`config.mk`:
```
export PLATFORM = asap7
export DESIGN_NAME = pwm_multi_channel
export DESIGN_NICKNAME = d
export VERILOG_FILES = /design/src/rtl/pwm_multi_channel.sv
export SDC_FILE = /design/constraint.sdc
export NUM_CORES = 1
export LEC_CHECK = 0
export BUFFER_PORTS_ARGS = -buffer_cell BUFx2_ASAP7_75t_R
export CAP_MARGIN = 20
export CORE_AREA = 2 2 35.1 35.3
export CORNER = TC
export DETAILED_ROUTE_END_ITERATION = 8
export DIE_AREA = 0 0 37.1 37.3
export GPL_ROUTABILITY_DRIVEN = 0
export HOLD_SLACK_MARGIN = 10.0
export PLACE_DENSITY = 0.51
export SETUP_SLACK_MARGIN = 40.0
export SLEW_MARGIN = 20
export SYNTH_ARGS = -nofsm -noshare
export SYNTH_HDL_FRONTEND = slang
export SYNTH_SLANG_ARGS = --single-unit
```
`constraint.sdc`:
```
# times in ps, capacitances in fF
create_clock -name Clk -period 1100 [get_ports Clk]
set_input_delay 55 -clock Clk [delete_from_list [all_inputs] [get_ports Clk]]
set_output_delay 55 -clock Clk [all_outputs]
set_load 1 [all_outputs]
```
`src/rtl/pwm_multi_channel.sv`:
```
// Multi-channel PWM generator: one shared period counter feeding NUM_CH duty
// comparators. Period/duty updates are double-buffered and switch over only at
// a period boundary so outputs never show runt pulses.
// Optional build macro: PWM_CENTER_ALIGNED_EN adds center_i for up/down
// (center-aligned) counting.
module pwm_multi_channel #(
    parameter int CNT_W  = 16,
    parameter int NUM_CH = 4,
    parameter int DUTY_W = 8
) (
    input  logic                     Clk,
    input  logic                     Rst,
    input  logic                     En,
    input  logic [CNT_W-1:0]         period_i,
    input  logic [NUM_CH*DUTY_W-1:0] duty_i,
    input  logic                     load_i,
`ifdef PWM_CENTER_ALIGNED_EN
    input  logic                     center_i,
`endif
    output logic                     load_ack_o,
    output logic                     period_tick_o,
    output logic [NUM_CH-1:0]        pwm_o,
    output logic                     busy_o
);

    localparam int TH_W   = CNT_W + 1;
    localparam int PROD_W = CNT_W + 1 + DUTY_W;

    typedef enum logic {IDLE, RUN} state_t;

    // Threshold = ((P+1) * duty) >> DUTY_W; a full-scale duty saturates so
    // the comparator is always true and the channel stays high.
    function automatic logic [TH_W-1:0] calc_th(input logic [CNT_W-1:0]  p,
                                                 input logic [DUTY_W-1:0] d);
        logic [PROD_W-1:0] prod;
        logic [TH_W-1:0]   th;
        prod = PROD_W'({1'b0, p} + TH_W'(1)) * PROD_W'(d);
        th   = prod[PROD_W-1:DUTY_W];
        if (&d) begin
            th = '1;
        end
        return th;
    endfunction

    state_t                    state_q, state_d;
    logic [CNT_W-1:0]          cnt_q, cnt_d;
    logic [CNT_W-1:0]          period_act_q, period_act_d;
    logic [TH_W-1:0]           th_q [NUM_CH];
    logic [TH_W-1:0]           th_d [NUM_CH];
    logic [CNT_W-1:0]          period_pend_q, period_pend_d;
    logic [NUM_CH*DUTY_W-1:0]  duty_pend_q, duty_pend_d;
    logic                      pend_q, pend_d;
    logic                      ack_q, ack_d;
    logic                      tick_q, tick_d;
    logic [NUM_CH-1:0]         pwm_q, pwm_d;
    logic                      busy_q, busy_d;

    logic                      apply;
    logic [CNT_W-1:0]          src_period;
    logic [NUM_CH*DUTY_W-1:0]  src_duty;
    logic                      wrap;
    logic [CNT_W-1:0]          cnt_next;

`ifdef PWM_CENTER_ALIGNED_EN
    logic                      center_q, center_d;
    logic                      dir_q, dir_d;
    logic                      dir_next;
`endif

    // Next-state logic: counter sequencing, load buffering and output compare.
    always_comb begin
        state_d       = state_q;
        cnt_d         = cnt_q;
        period_act_d  = period_act_q;
        th_d          = th_q;
        period_pend_d = period_pend_q;
        duty_pend_d   = duty_pend_q;
        pend_d        = pend_q;
        ack_d         = 1'b0;
        tick_d        = 1'b0;
        pwm_d         = '0;
        apply         = 1'b0;
        src_period    = period_pend_q;
        src_duty      = duty_pend_q;
        wrap          = (cnt_q == period_act_q);
        cnt_next      = cnt_q + CNT_W'(1);
`ifdef PWM_CENTER_ALIGNED_EN
        center_d      = center_q;
        dir_d         = dir_q;
        dir_next      = dir_q;
        if (center_q) begin
            wrap = 1'b0;
            if (!dir_q) begin
                if (cnt_q == period_act_q) begin
                    if (period_act_q <= CNT_W'(1)) begin
                        wrap = 1'b1;
                    end else begin
                        cnt_next = period_act_q - CNT_W'(1);
                        dir_next = 1'b1;
                    end
                end
            end else begin
                if (cnt_q <= CNT_W'(1)) begin
                    wrap = 1'b1;
                end else begin
                    cnt_next = cnt_q - CNT_W'(1);
                end
            end
        end
`endif

        case (state_q)
            IDLE: begin
                cnt_d = '0;
`ifdef PWM_CENTER_ALIGNED_EN
                dir_d    = 1'b0;
                center_d = center_i;
`endif
                if (load_i) begin
                    apply      = 1'b1;
                    src_period = period_i;
                    src_duty   = duty_i;
                    ack_d      = 1'b1;
                end
                if (En) begin
                    state_d = RUN;
                end
            end
            RUN: begin
                if (!En) begin
                    state_d = IDLE;
                    cnt_d   = '0;
`ifdef PWM_CENTER_ALIGNED_EN
                    dir_d   = 1'b0;
`endif
                end else begin
                    for (int k = 0; k < NUM_CH; k++) begin
                        pwm_d[k] = ({1'b0, cnt_q} < th_q[k]);
                    end
                    if (wrap) begin
                        cnt_d  = '0;
                        tick_d = 1'b1;
`ifdef PWM_CENTER_ALIGNED_EN
                        dir_d    = 1'b0;
                        center_d = center_i;
`endif
                        if (pend_q) begin
                            apply  = 1'b1;
                            ack_d  = 1'b1;
                            pend_d = 1'b0;
                        end
                    end else begin
                        cnt_d = cnt_next;
`ifdef PWM_CENTER_ALIGNED_EN
                        dir_d = dir_next;
`endif
                    end
                end
                // A load landing on the boundary cycle queues behind the
                // pending data that is being applied right now.
                if (load_i) begin
                    period_pend_d = period_i;
                    duty_pend_d   = duty_i;
                    pend_d        = 1'b1;
                end
            end
            default: state_d = IDLE;
        endcase

        if (apply) begin
            period_act_d = src_period;
            for (int k = 0; k < NUM_CH; k++) begin
                th_d[k] = calc_th(src_period, src_duty[k*DUTY_W +: DUTY_W]);
            end
        end

        busy_d = (state_d == RUN);
    end

    // State and registered outputs, synchronous active-high reset.
    always_ff @(posedge Clk) begin
        if (Rst) begin
            state_q       <= IDLE;
            cnt_q         <= '0;
            period_act_q  <= '0;
            for (int k = 0; k < NUM_CH; k++) begin
                th_q[k] <= '0;
            end
            period_pend_q <= '0;
            duty_pend_q   <= '0;
            pend_q        <= 1'b0;
            ack_q         <= 1'b0;
            tick_q        <= 1'b0;
            pwm_q         <= '0;
            busy_q        <= 1'b0;
`ifdef PWM_CENTER_ALIGNED_EN
            center_q      <= 1'b0;
            dir_q         <= 1'b0;
`endif
        end else begin
            state_q       <= state_d;
            cnt_q         <= cnt_d;
            period_act_q  <= period_act_d;
            th_q          <= th_d;
            period_pend_q <= period_pend_d;
            duty_pend_q   <= duty_pend_d;
            pend_q        <= pend_d;
            ack_q         <= ack_d;
            tick_q        <= tick_d;
            pwm_q         <= pwm_d;
            busy_q        <= busy_d;
`ifdef PWM_CENTER_ALIGNED_EN
            center_q      <= center_d;
            dir_q         <= dir_d;
`endif
        end
    end

    assign load_ack_o    = ack_q;
    assign period_tick_o = tick_q;
    assign pwm_o         = pwm_q;
    assign busy_o        = busy_q;

endmodule

```
### Word level (Yosys, flattened, before mapping)

Cells that the tools add are included.

| word-level totals | value |
|---|---|
| flip-flop bits (word level) | 156 |
| input bits | 52 |
| output and inout bits | 7 |

| operators by class | value |
|---|---|
| add/subtract/negate cells | 2 |
| $mul | 4 |
| order comparisons | 4 |
| equal/unequal tests | 1 |
| mux-type cells | 21 |
| bitwise operators | 2 |
| reductions and logical operators | 8 |

Operators by type and width:

| kind | count |
|---|---|
| $mul 25x8->25 | 3 |
| $lt 16x17->1 | 4 |
| $mux 17 | 4 |
| $mux 16 | 4 |
| $mux 32 | 2 |
| $pmux 16 s2 | 1 |
| $reduce_and 8->1 | 4 |
| $mul 17x8->25 | 1 |
| $add 16x1->17 const B | 1 |
| $add 16x1->16 const B | 1 |
| $eq 16x16->1 | 1 |
| $mux 1 | 9 |
| $reduce_bool 2->1 | 2 |
| $reduce_and 3->1 | 1 |
| $reduce_or 3->1 | 1 |
| $not 1->1 | 2 |
| $pmux 1 s2 | 1 |

### Longest topological paths before layout

Gate-level depths: netlist (run 1).

| depth | value |
|---|---|
| word-level depth | 5 |
| gate-level depth with buffers | 32 |
| mapped depth without buffers | 25 |

### Worst setup path before layout (run 1)

OpenSTA, ideal clock, no wires.

| timing | value |
|---|---|
| path type | register to register |
| start point | register, netlist name busy_o |
| end point | register th_q[49] (netlist name) |
| library setup time | 20.6 ps |
| arrival | 1,030.1 ps |
| required time | 1,079.4 ps |
| setup slack | 49.4 ps |
| stages on the path, launching flop included | 31 |
| buffers on the path | 8 |
| period minus slack after synthesis | 1,050.6 ps |
| cell sequence | DFFHQNx1 > BUFx6f > NAND2x2 > BUFx3 > BUFx4f > BUFx2 > BUFx2 > BUFx2 > BUFx2 > NAND2x1 > OA21x2 > XOR2x2 > BUFx2 > NAND2x1 > FAx1 > FAx1 > INVx1 > FAx1 > INVx1 > FAx1 > OA22x2 > AO21x1 > AND3x1 > AO22x1 > AO21x1 > AO211x2 > AO22x1 > AO21x1 > MAJx2 > MAJx2 > AOI221x1 |

RTL lines:

| item | line | text |
|---|---|---|
| end signal: assignment | 204 | `th_q <= th_d;` |
| end: declaration | 48 | `logic [TH_W-1:0] th_q [NUM_CH];` |

==> results.sh, run 1 <==
export IMPL_syn_to_final_growth_pct=5.58
export IMPL_cts_root_buf="BUFx8"
export IMPL_cts_tree="done"
export IMPL_start_util_pct=31.8
export IMPL_route_m3_wl_mm=4.38
export IMPL_p_total_mw=1.56
export IMPL_via_per_inst=7.49
export IMPL_postSynthCellCount=3015
export IMPL_die_w_microns=37.1
export IMPL_maxCapViolations=0
export IMPL_dp_hpwl_mm=6.82
export IMPL_peakVddDrop_uv=1740
export IMPL_cp_start_kind="flip-flop"
export IMPL_cts_htree_levels=4
export IMPL_detail_route_antenna_nets=0
export IMPL_clock_path_buffers=2
export IMPL_setup_viol=0
export IMPL_mostFrequentLayoutCells="533 x INVx1, 351 x AND2x2, 312 x FAx1"
export IMPL_crit_top_cell="FAx1"
export IMPL_wl_mm=8.78
export IMPL_finalNetCount=3424
export IMPL_cp_max_fo=38
export IMPL_synth_top_area_share_pct=18.4
export IMPL_worst_setup_hold_path_clk_slew_ps=15
export IMPL_grt_pass1_wl_mm=13.3
export IMPL_fin_skew_ps=8.75
export IMPL_ys_flop_type="DFFHQNx1"
export IMPL_synth_seq_cells=156
export IMPL_drt_iter0_drc=637
export IMPL_vias=25300
export IMPL_rows=122
export IMPL_crit_type="reg2reg"
export IMPL_synth_area_sq_um=347
export IMPL_syn_nets=3379
export IMPL_die_area_sq_um=1380
export IMPL_grt_remaining_overflow=0
export IMPL_crit_chain="NAND2x2, BUFx6f, OR2x2, AND2x2, AND4x1, XNOR2x2, BUFx3, NAND2x1, FAx1, FAx1, INVx1, FAx1, INVx1, FAx1, OR2x2, AND3x1, AO22x1, AO21x1, AO211x2, AO22x1, AO21x1, OR4x1, AND3x1, OA211x2"
export IMPL_clk_latency_ps=88
export IMPL_status="complete, no violations"
export IMPL_grt_max_degree=64
export IMPL_wl_m4_microns=600
export IMPL_hold_path_class="in2reg"
export IMPL_drive_gt1_share_pct=39.4
export IMPL_die_h_microns=37.3
export IMPL_grt_setup_unrepaired="no"
export IMPL_required_ps=1177
export IMPL_fmax_ghz=0.984
export IMPL_m2_length_mm=3.71
export IMPL_cts_buffers=17
export IMPL_ys_types=48
export IMPL_synth_top_cells_by_area="FAx1 18%, DFFHQNx1 13%, AND2x2 8.9%"
export IMPL_ys_seq_area_share_pct=13.1
export IMPL_fin_crit_ps=1017
export IMPL_arrival_ps=1093
export IMPL_yosys_area_top_type="FAx1"
export IMPL_power_density_nw_per_um2=4260
export IMPL_syn_area_per_cell_sq_um=0.115
export IMPL_worst_pin_slew_ps=178
export IMPL_cp_end_kind="flip-flop"
export IMPL_maxSlewViolCount=0
export IMPL_drc_errors=0
export IMPL_hold_viol_final=0
export IMPL_first_pass_iters=4
export IMPL_io_pins=59
export IMPL_grt_pass1_vias=22900
export IMPL_cp_slowest_cell="FAx1"
export IMPL_grt_use_total_pct=7.64
export IMPL_tns_ps=0
export IMPL_relSlewSlack_pct=44.3
export IMPL_p_leak_nw=302
export IMPL_cp_slowest_stage_delay_ps=82
export IMPL_ys_async_sr_fraction_pct=0
export IMPL_num_antenna_cells=0
export IMPL_final_common_cell="INVx1"
export IMPL_fin_crit_sh_pct=92.4
export IMPL_ys_warn_count=1
export IMPL_wl_per_cell_microns=2.60
export IMPL_cts_sinks=156
export IMPL_fp_coreArea_sq_um=1090
export IMPL_port_buffers=58
==> timing repair <==
action,CTS,global route
setup buffers,0,11
setup endpoints to repair,0,6
hold buffers,95,0
hold endpoints to repair,49,0
resized for setup,0,0
==> layout make-up <==
cell class / instances / area, sq um
timing repair buffer: 203 / 16.0
multi-input combinational: 2148 / 264
clock buffer: 22 / 6.53
clock inverter: 9 / 1.30
inverter: 534 / 23.4
sequential: 156 / 45.5
tap: 306 / 8.92
fill: 5317 / 723
==> flip-flops by register name, summed over array words and instances, names as in the netlist <==
signal and count:
load_ack_o 1, busy_o 1, period_pend_q 16, pwm_o 4, period_act_q 16, cnt_q 16, duty_pend_q 32, th_q 68
pend_q 1, period_tick_o 1
==> kinds of logic (layout without fill, tap and decap cells) <==
logic type / count (synthesis) / count (layout) / synth area share, %
buf+inv: 711 / 768 / 10.6
xor+xnor: 221 / 221 / 10.2
simple gates: 1016 / 1016 / 26.3
fa+ha+maj: 418 / 418 / 22.4
compound gates: 493 / 493 / 17.4
flops: 156 / 156 / 13.1
==> cells in the mapped netlist (31+ instances only) <==
cell type,number
AND2x2,351
OA21x2,95
MAJx2,106
INVx1,534
AOI21x1,36
OR3x1,42
XOR2x2,53
FAx1,312
OR2x2,88
XNOR2x2,163
AND4x1,31
BUFx2,165
AO221x1,57
AO21x1,93
AND3x1,107
OA211x2,88
NOR2x1,71
DFFHQNx1,156
NAND2x1,280
==> critical path, delay by kind of cell, from the launching register on <==
kind            cells  cell delay, ps
simple gates        9             302
fa+ha+maj           4             244
compound gates      6             185
buf+inv             4             136
xor+xnor            1              64
flops               1              60
==> routing by layer <==
| metal | part of all wire [%] | track usage [%] | vias to the layer above |
|---|---|---|---|
| M7 | 0 | 0 | - |
| M6 | 0 | 0 | 0 |
| M5 | 0.97 | 1.02 | 0 |
| M4 | 6.8 | 1.46 | 56 |
| M3 | 50 | 15.6 | 1147 |
| M2 | 42 | 18.8 | 15000 |
| M1 | - | - | 9077 |
==> worst paths after layout <==
| path | cells past startpoint | slack, ps | startpoint | to |
|---|---|---|---|---|
| setup / recovery | 24 | 83 | busy_o$_SDFF_PP0_ | th_q[48]$_SDFFE_PP0P_ |
| hold / removal | 3 | 25 | duty_i[25] | duty_pend_q[25]$_SDFFE_PP0P_ |
| setup reg to reg | 24 | 83 | busy_o$_SDFF_PP0_ | th_q[48]$_SDFFE_PP0P_ |
| hold reg to reg | 1 | 61 | th_q[33]$_SDFFE_PP0P_ | th_q[33]$_SDFFE_PP0P_ |
==> report_power, final <==
part,switching [mW],leakage (nW),internal [mW],total [mW]
combinational,0.561,255,0.557,1.12
clock,0.0859,11.4,0.131,0.217
sequential,0.0187,34.9,0.205,0.223
total,0.666,302,0.893,1.56
==> through the flow <==
stage | worst slack, ps | util, % | cell area (sq um) | std cells | hold slack (ps)
after global routing | 41.3 | 33.6 | 366 | 3378 | 17.3
after global placement | 51.1 | 32.2 | 350 | 3240 | 60.5
after detailed placement | 47.0 | 32.2 | 350 | 3240 | 60.4
after floorplan | 49.4 | - | 347 | 3015 | 57.0
final | 83.4 | 33.6 | 366 | 3378 | 24.5
after CTS | 64.2 | 33.5 | 365 | 3366 | 10.6
Note: power is estimated with default switching activity, not from simulation.
==> run 2, diff against run 1 <==
--- a/config.mk
+++ b/config.mk
@@ -5,15 +5,17 @@
 export SDC_FILE = /design/constraint.sdc
 export NUM_CORES = 1
 export LEC_CHECK = 0
+export ABC_AREA = 1
 export BUFFER_PORTS_ARGS = -buffer_cell BUFx2_ASAP7_75t_R
 export CAP_MARGIN = 20
-export CORE_AREA = 2 2 35.1 35.3
+export CORE_AREA = 2 2 35.9 36.1
 export CORNER = TC
+export CTS_CLUSTER_DIAMETER = 50
 export DETAILED_ROUTE_END_ITERATION = 8
-export DIE_AREA = 0 0 37.1 37.3
+export DIE_AREA = 0 0 37.9 38.1
 export GPL_ROUTABILITY_DRIVEN = 0
 export HOLD_SLACK_MARGIN = 10.0
-export PLACE_DENSITY = 0.51
+export PLACE_DENSITY = 0.55
 export SETUP_SLACK_MARGIN = 40.0
 export SLEW_MARGIN = 20
 export SYNTH_ARGS = -nofsm -noshare
==> results.sh, run 2 <==
export IMPL_cts_root_buf="BUFx8"
export IMPL_vias=25900
export IMPL_relSlewSlack_pct=24.4
export IMPL_hold_buffers=52
export IMPL_peakVddDrop_uv=1610
export IMPL_fin_area_sq_um=381
export IMPL_cts_sinks=156
export IMPL_cp_slowest_stage_delay_ps=99
export IMPL_fin_crit_ps=970
export IMPL_cp_end_kind="flip-flop"
export IMPL_dp_hpwl_mm=7.12
export IMPL_power_density_nw_per_um2=2570
export IMPL_syn_area_per_cell_sq_um=0.110
export IMPL_die_h_microns=38.1
export IMPL_cp_num_cells=26
export IMPL_place_inst=3560
export IMPL_final_common_cell="INVx1"
export IMPL_status="complete, no violations"
export IMPL_final_cells=3644
export IMPL_ys_warn_count=1
export IMPL_maxCapViolations=0
export IMPL_path_buf_inv=3
export IMPL_place_area_sq_um=367
export IMPL_syn_to_final_growth_pct=4.78
export IMPL_clock_path_buffers=2
export IMPL_grt_max_degree=80
export IMPL_cts_tree="done"
export IMPL_ctsResizeCount=0
export IMPL_fin_crit_sh_pct=88.2
export IMPL_first_pass_iters=4
export IMPL_setup_viol=0
export IMPL_reg_top3="th_q: 68 flops, duty_pend_q: 32 flops"
export IMPL_wl_per_cell_microns=2.38
export IMPL_cpLargestDelayFamily="simple AND/OR/NAND/NOR gates"
export IMPL_fin_util_pct=33.4
export IMPL_die_w_microns=37.9
export IMPL_p_leak_nw=329
export IMPL_arrival_ps=1038
export IMPL_largest_register="th_q"
export IMPL_synth_common_cells="649 x INVx1, 327 x AND2x2, 316 x NAND2x1"
export IMPL_rrSetupSlack_ps=130
export IMPL_fillers=5536
export IMPL_detail_route_antenna_nets=0
export IMPL_finalNetCount=3682
export IMPL_cp_max_fo=32
export IMPL_cp_start_kind="flip-flop"
export IMPL_grt_remaining_overflow=0
export IMPL_yosys_area_top_type="FAx1"
export IMPL_syn_nets=3678
export IMPL_ys_async_sr_fraction_pct=0
export IMPL_setup_slack_ps=130
export IMPL_maxSlewViolCount=0
export IMPL_hold_path_class="in2reg"
export IMPL_drc_errors=0
export IMPL_ys_types=48
export IMPL_rr_worst_depth=26
export IMPL_crit_end="th_q[48]$_SDFFE_PP0P_"
export IMPL_fp_coreArea_sq_um=1140
export IMPL_worst_pin_slew_ps=242
export IMPL_crit_start="busy_o$_SDFF_PP0_"
export IMPL_grt_setup_unrepaired="no"
export IMPL_largest_register_ffs=68
export IMPL_drive_gt1_share_pct=28.2
export IMPL_cts_setup_buffers=0
export IMPL_wl_mm=8.68
export IMPL_start_util_pct=31.9
export IMPL_rows=125
export IMPL_worst_setup_hold_path_clk_slew_ps=18
export IMPL_mostFrequentLayoutCells="647 x INVx1, 327 x AND2x2, 316 x NAND2x1"
export IMPL_postSynthCellCount=3314
export IMPL_num_antenna_cells=0
export IMPL_cts_htree_levels=4
export IMPL_required_ps=1169
export IMPL_via_per_inst=7.09
export IMPL_pre_cts_ws_ps=130
export IMPL_grt_pass1_wl_mm=13.4
export IMPL_die_area_sq_um=1440
export IMPL_ys_flop_type="DFFHQNx1"
export IMPL_r2r_start="busy_o$_SDFF_PP0_"
export IMPL_hold_viol_final=0
export IMPL_synth_top_cells_by_area="FAx1 18%, DFFHQNx1 13%, AND2x2 7.9%"
export IMPL_port_buffers=58
export IMPL_crit_type="reg2reg"
export IMPL_drt_iter0_drc=615
export IMPL_synth_top_area_share_pct=17.5
export IMPL_grt_use_total_pct=7.34
export IMPL_synth_area_sq_um=364
export IMPL_worstReg2RegEnd="th_q[48]$_SDFFE_PP0P_"
export IMPL_clk_latency_ps=87
export IMPL_ys_seq_area_share_pct=12.5
export IMPL_yosys_cell_count_top_type="INVx1"
export IMPL_io_pins=59
export IMPL_fmax_ghz=1.03
export IMPL_tns_ps=0
export IMPL_hold_ws_ps=17.9
export IMPL_grt_pass1_vias=23700
export IMPL_p_total_mw=0.980
export IMPL_cp_slowest_cell="DFFHQNx1"
export IMPL_fin_skew_ps=9.02
export IMPL_cts_buffers=17
export IMPL_crit_top_cell="NOR2x1"
export IMPL_synth_seq_cells=156
## run 2: where the power goes
| part | total (mW) | internal, mW | switching, mW |
|---|---|---|---|
| clock network | 0.231 | 0.132 | 0.0991 |
| logic | 0.550 | 0.230 | 0.320 |
| registers | 0.199 | 0.187 | 0.0113 |
## run 2: per-layer routing
layer | vias to the layer above | track usage (%) | wire (microns)
M6 | 0 | 0 | 0
M3 | 1142 | 14.3 | 4160
M1 | 9598 | - | -
M7 | - | 0 | 0
M4 | 66 | 1.94 | 733
M5 | 0 | 1.05 | 99
M2 | 15000 | 18.3 | 3690
## run 2: worst min-delay path by stage
stage	start	slack, ps	endpoint	depth (start not counted)
after floorplan	period_act_q[3]$_SDFFE_PP0P_	53	period_act_q[3]$_SDFFE_PP0P_	1
after global placement	period_act_q[11]$_SDFFE_PP0P_	55	period_act_q[11]$_SDFFE_PP0P_	1
after detailed placement	period_act_q[11]$_SDFFE_PP0P_	55	period_act_q[11]$_SDFFE_PP0P_	1
after CTS	duty_i[12]	10	duty_pend_q[12]$_SDFFE_PP0P_	3
after global routing	duty_i[6]	11	duty_pend_q[6]$_SDFFE_PP0P_	3
final	duty_i[12]	18	duty_pend_q[12]$_SDFFE_PP0P_	3
## run 2: logic make-up (layout without fill, tap and decap cells)
group           count (synthesis)  after routing  share of synthesized area [%]
simple gates                 1137           1137                           29.0
buf+inv                       824            841                           11.6
compound gates                691            691                           21.0
fa+ha+maj                     329            329                           18.1
xor+xnor                      177            177                           7.82
flops                         156            156                           12.5
## run 2: final cells by class
type,count,area [sq um],share of cell area [%]
multi-input combinational,2334,276,72.4
sequential,156,45.5,11.9
inverter,660,29.1,7.63
timing repair buffer,149,11.5,3.03
tap,313,9.13,2.40
clock buffer,19,6.18,1.62
clock inverter,13,3.69,0.968
## run 2: tightest hold or removal path: stages
cell	delay, ps
BUFx2	15
BUFx2	18
OA211x2	30
==> run 3, diff against run 2 <==
--- a/config.mk
+++ b/config.mk
@@ -5,14 +5,13 @@
 export SDC_FILE = /design/constraint.sdc
 export NUM_CORES = 1
 export LEC_CHECK = 0
-export ABC_AREA = 1
 export BUFFER_PORTS_ARGS = -buffer_cell BUFx2_ASAP7_75t_R
 export CAP_MARGIN = 20
-export CORE_AREA = 2 2 35.9 36.1
+export CORE_AREA = 2 2 35.1 35.3
 export CORNER = TC
 export CTS_CLUSTER_DIAMETER = 50
 export DETAILED_ROUTE_END_ITERATION = 8
-export DIE_AREA = 0 0 37.9 38.1
+export DIE_AREA = 0 0 37.1 37.3
 export GPL_ROUTABILITY_DRIVEN = 0
 export HOLD_SLACK_MARGIN = 10.0
 export PLACE_DENSITY = 0.55
==> results.sh, run 3 (synthesis gave the netlist of run 1 again) <==
export IMPL_status="complete, no violations"
export IMPL_grt_remaining_overflow=0
export IMPL_fin_skew_ps=10.2
export IMPL_fin_util_pct=33.5
export IMPL_p_leak_nw=301
export IMPL_p_seq_share_pct=14.3
export IMPL_drive_gt1_share_pct=39.0
export IMPL_maxSlewViolCount=0
export IMPL_die_w_microns=37.1
export IMPL_clockPowerShare_pct=14.7
export IMPL_rows=122
export IMPL_hold_viol_final=0
export IMPL_multi_input_area_sq_um=264
export IMPL_fin_area_sq_um=365
export IMPL_largest_register_ffs=68
export IMPL_crit_type="reg2reg"
export IMPL_rr_worst_depth=21
export IMPL_whs_path_depth=3
export IMPL_first_pass_iters=4
export IMPL_cts_sinks=156
export IMPL_grt_pass1_wl_mm=13.0
export IMPL_seq_area_sq_um=45.5
export IMPL_cts_tree="done"
export IMPL_maxCapViolations=0
export IMPL_p_sw_mw=0.660
export IMPL_peakVddDrop_uv=2240
export IMPL_grt_use_total_pct=7.42
export IMPL_pre_cts_ws_ps=49.7
export IMPL_power_density_nw_per_um2=4270
export IMPL_route_m3_wl_mm=4.18
export IMPL_num_antenna_cells=0
export IMPL_intPower_mw=0.896
export IMPL_place_area_sq_um=350
export IMPL_cp_end_kind="flip-flop"
export IMPL_die_area_sq_um=1380
export IMPL_grt_setup_unrepaired="no"
export IMPL_detail_route_antenna_nets=0
export IMPL_setup_slack_ps=89.2
export IMPL_grt_max_degree=72
export IMPL_finalNetCount=3400
export IMPL_vias=25000
export IMPL_arrival_ps=1075
export IMPL_cts_htree_levels=4
export IMPL_dp_hpwl_mm=6.55
export IMPL_tns_ps=0
export IMPL_cts_buffers=17
export IMPL_hold_path_class="in2reg"
export IMPL_io_pins=59
export IMPL_swShare_pct=42.4
export IMPL_mostFrequentLayoutCells="533 x INVx1, 351 x AND2x2, 312 x FAx1"
export IMPL_via_per_inst=7.46
export IMPL_clk_latency_ps=90
export IMPL_die_h_microns=37.3
export IMPL_largest_register="th_q"
export IMPL_fillers=5233
export IMPL_worst_setup_hold_path_clk_slew_ps=15
export IMPL_fin_crit_ps=1011
export IMPL_wl_m4_microns=596
export IMPL_cp_max_fo=8
export IMPL_worst_pin_slew_ps=228
export IMPL_setup_viol=0
export IMPL_drc_errors=0
export IMPL_drt_iter0_drc=510
export IMPL_fp_coreArea_sq_um=1090
export IMPL_port_buffers=58
export IMPL_start_util_pct=31.8
export IMPL_required_ps=1164
export IMPL_reg_top3="th_q: 68 flops, duty_pend_q: 32 flops"
export IMPL_place_inst=3244
export IMPL_wl_per_cell_microns=2.53
export IMPL_cts_root_buf="BUFx8"
export IMPL_pwr_share_comb_pct=70.9
export IMPL_final_common_cell="INVx1"
export IMPL_clock_path_buffers=2
export IMPL_grt_pass1_vias=22700
export IMPL_fmax_ghz=0.989
export IMPL_final_cells=3355
export IMPL_syn_to_final_growth_pct=5.20
export IMPL_fin_crit_sh_pct=91.9
export IMPL_relSlewSlack_pct=28.6
export IMPL_m2_length_mm=3.64
export IMPL_cp_start_kind="flip-flop"
export IMPL_wl_mm=8.49
==> run 3: metrics by stage <==
stage	power (mW)	hold WS [ps]
2_1_floorplan	1.22	57.0
3_3_place_gp	1.31	61.1
3_5_place_dp	1.32	61.8
4_1_cts	1.55	10.3
5_1_grt	1.62	11.5
6_report	1.56	16.2
==> run 3: power groups by stage <==
| stage | clock network [mW] | registers, mW | logic, mW |
|---|---|---|---|
| floorplan | 0 | 0.225 | 0.999 |
| global placement | 0 | 0.228 | 1.08 |
| detailed placement | 0 | 0.228 | 1.09 |
| CTS | 0.232 | 0.223 | 1.09 |
| global route | 0.238 | 0.224 | 1.16 |
| finish | 0.229 | 0.223 | 1.10 |
==> run 3: per-layer routing <==
layer  track usage, %  vias up  share of wire (%)
M1                  -     9032                  -
M4               1.45       66                7.0
M5              0.951        0               0.84
M3               14.9     1140                 49
M6                  0        0                  0
M2               18.6    14800                 43
M7                  0        -                  0
==> run 3: layout make-up <==
class	count	area share (%)
Clock inverter	9	0.396
Tap cell	306	2.45
Timing Repair Buffer	179	3.89
Clock buffer	23	1.89
Multi-Input combinational cell	2148	72.5
Sequential cell	156	12.5
Inverter	534	6.41
==> run 3: final timing paths <==
check,startpoint,to,slack (ps)
worst min register to register,th_q[33]$_SDFFE_PP0P_,th_q[33]$_SDFFE_PP0P_,62
worst max-delay path,busy_o$_SDFF_PP0_,th_q[30]$_SDFFE_PP0P_,89
worst min-delay path,En,busy_o$_SDFF_PP0_,16
worst max register to register,busy_o$_SDFF_PP0_,th_q[30]$_SDFFE_PP0P_,89
==> run 3: timing repair <==
item                                    CTS  global route
endpoints found under the setup margin    0            10
setup buffers                             0             7
hold endpoints to repair                 53             0
resized for setup                         0             3
hold buffers                             72             0
==> run 3: critical path, cell delays in order, from the launching register on <==
cell and delay, ps:
DFFHQNx1 63, BUFx3 34, AND4x1 39, AOI21x1 27, OR5x1 52, OR5x1 57
OR4x2 60, AO21x1 33, FAx1 88, FAx1 117, INVx1 22, FAx1 120
OR2x2 53, OR2x2 24, INVx1 6, OA211x2 30, OR5x1 51, OR3x1 34
OA21x2 18, OA21x2 19, XNOR2x1 21, AOI221x1 15
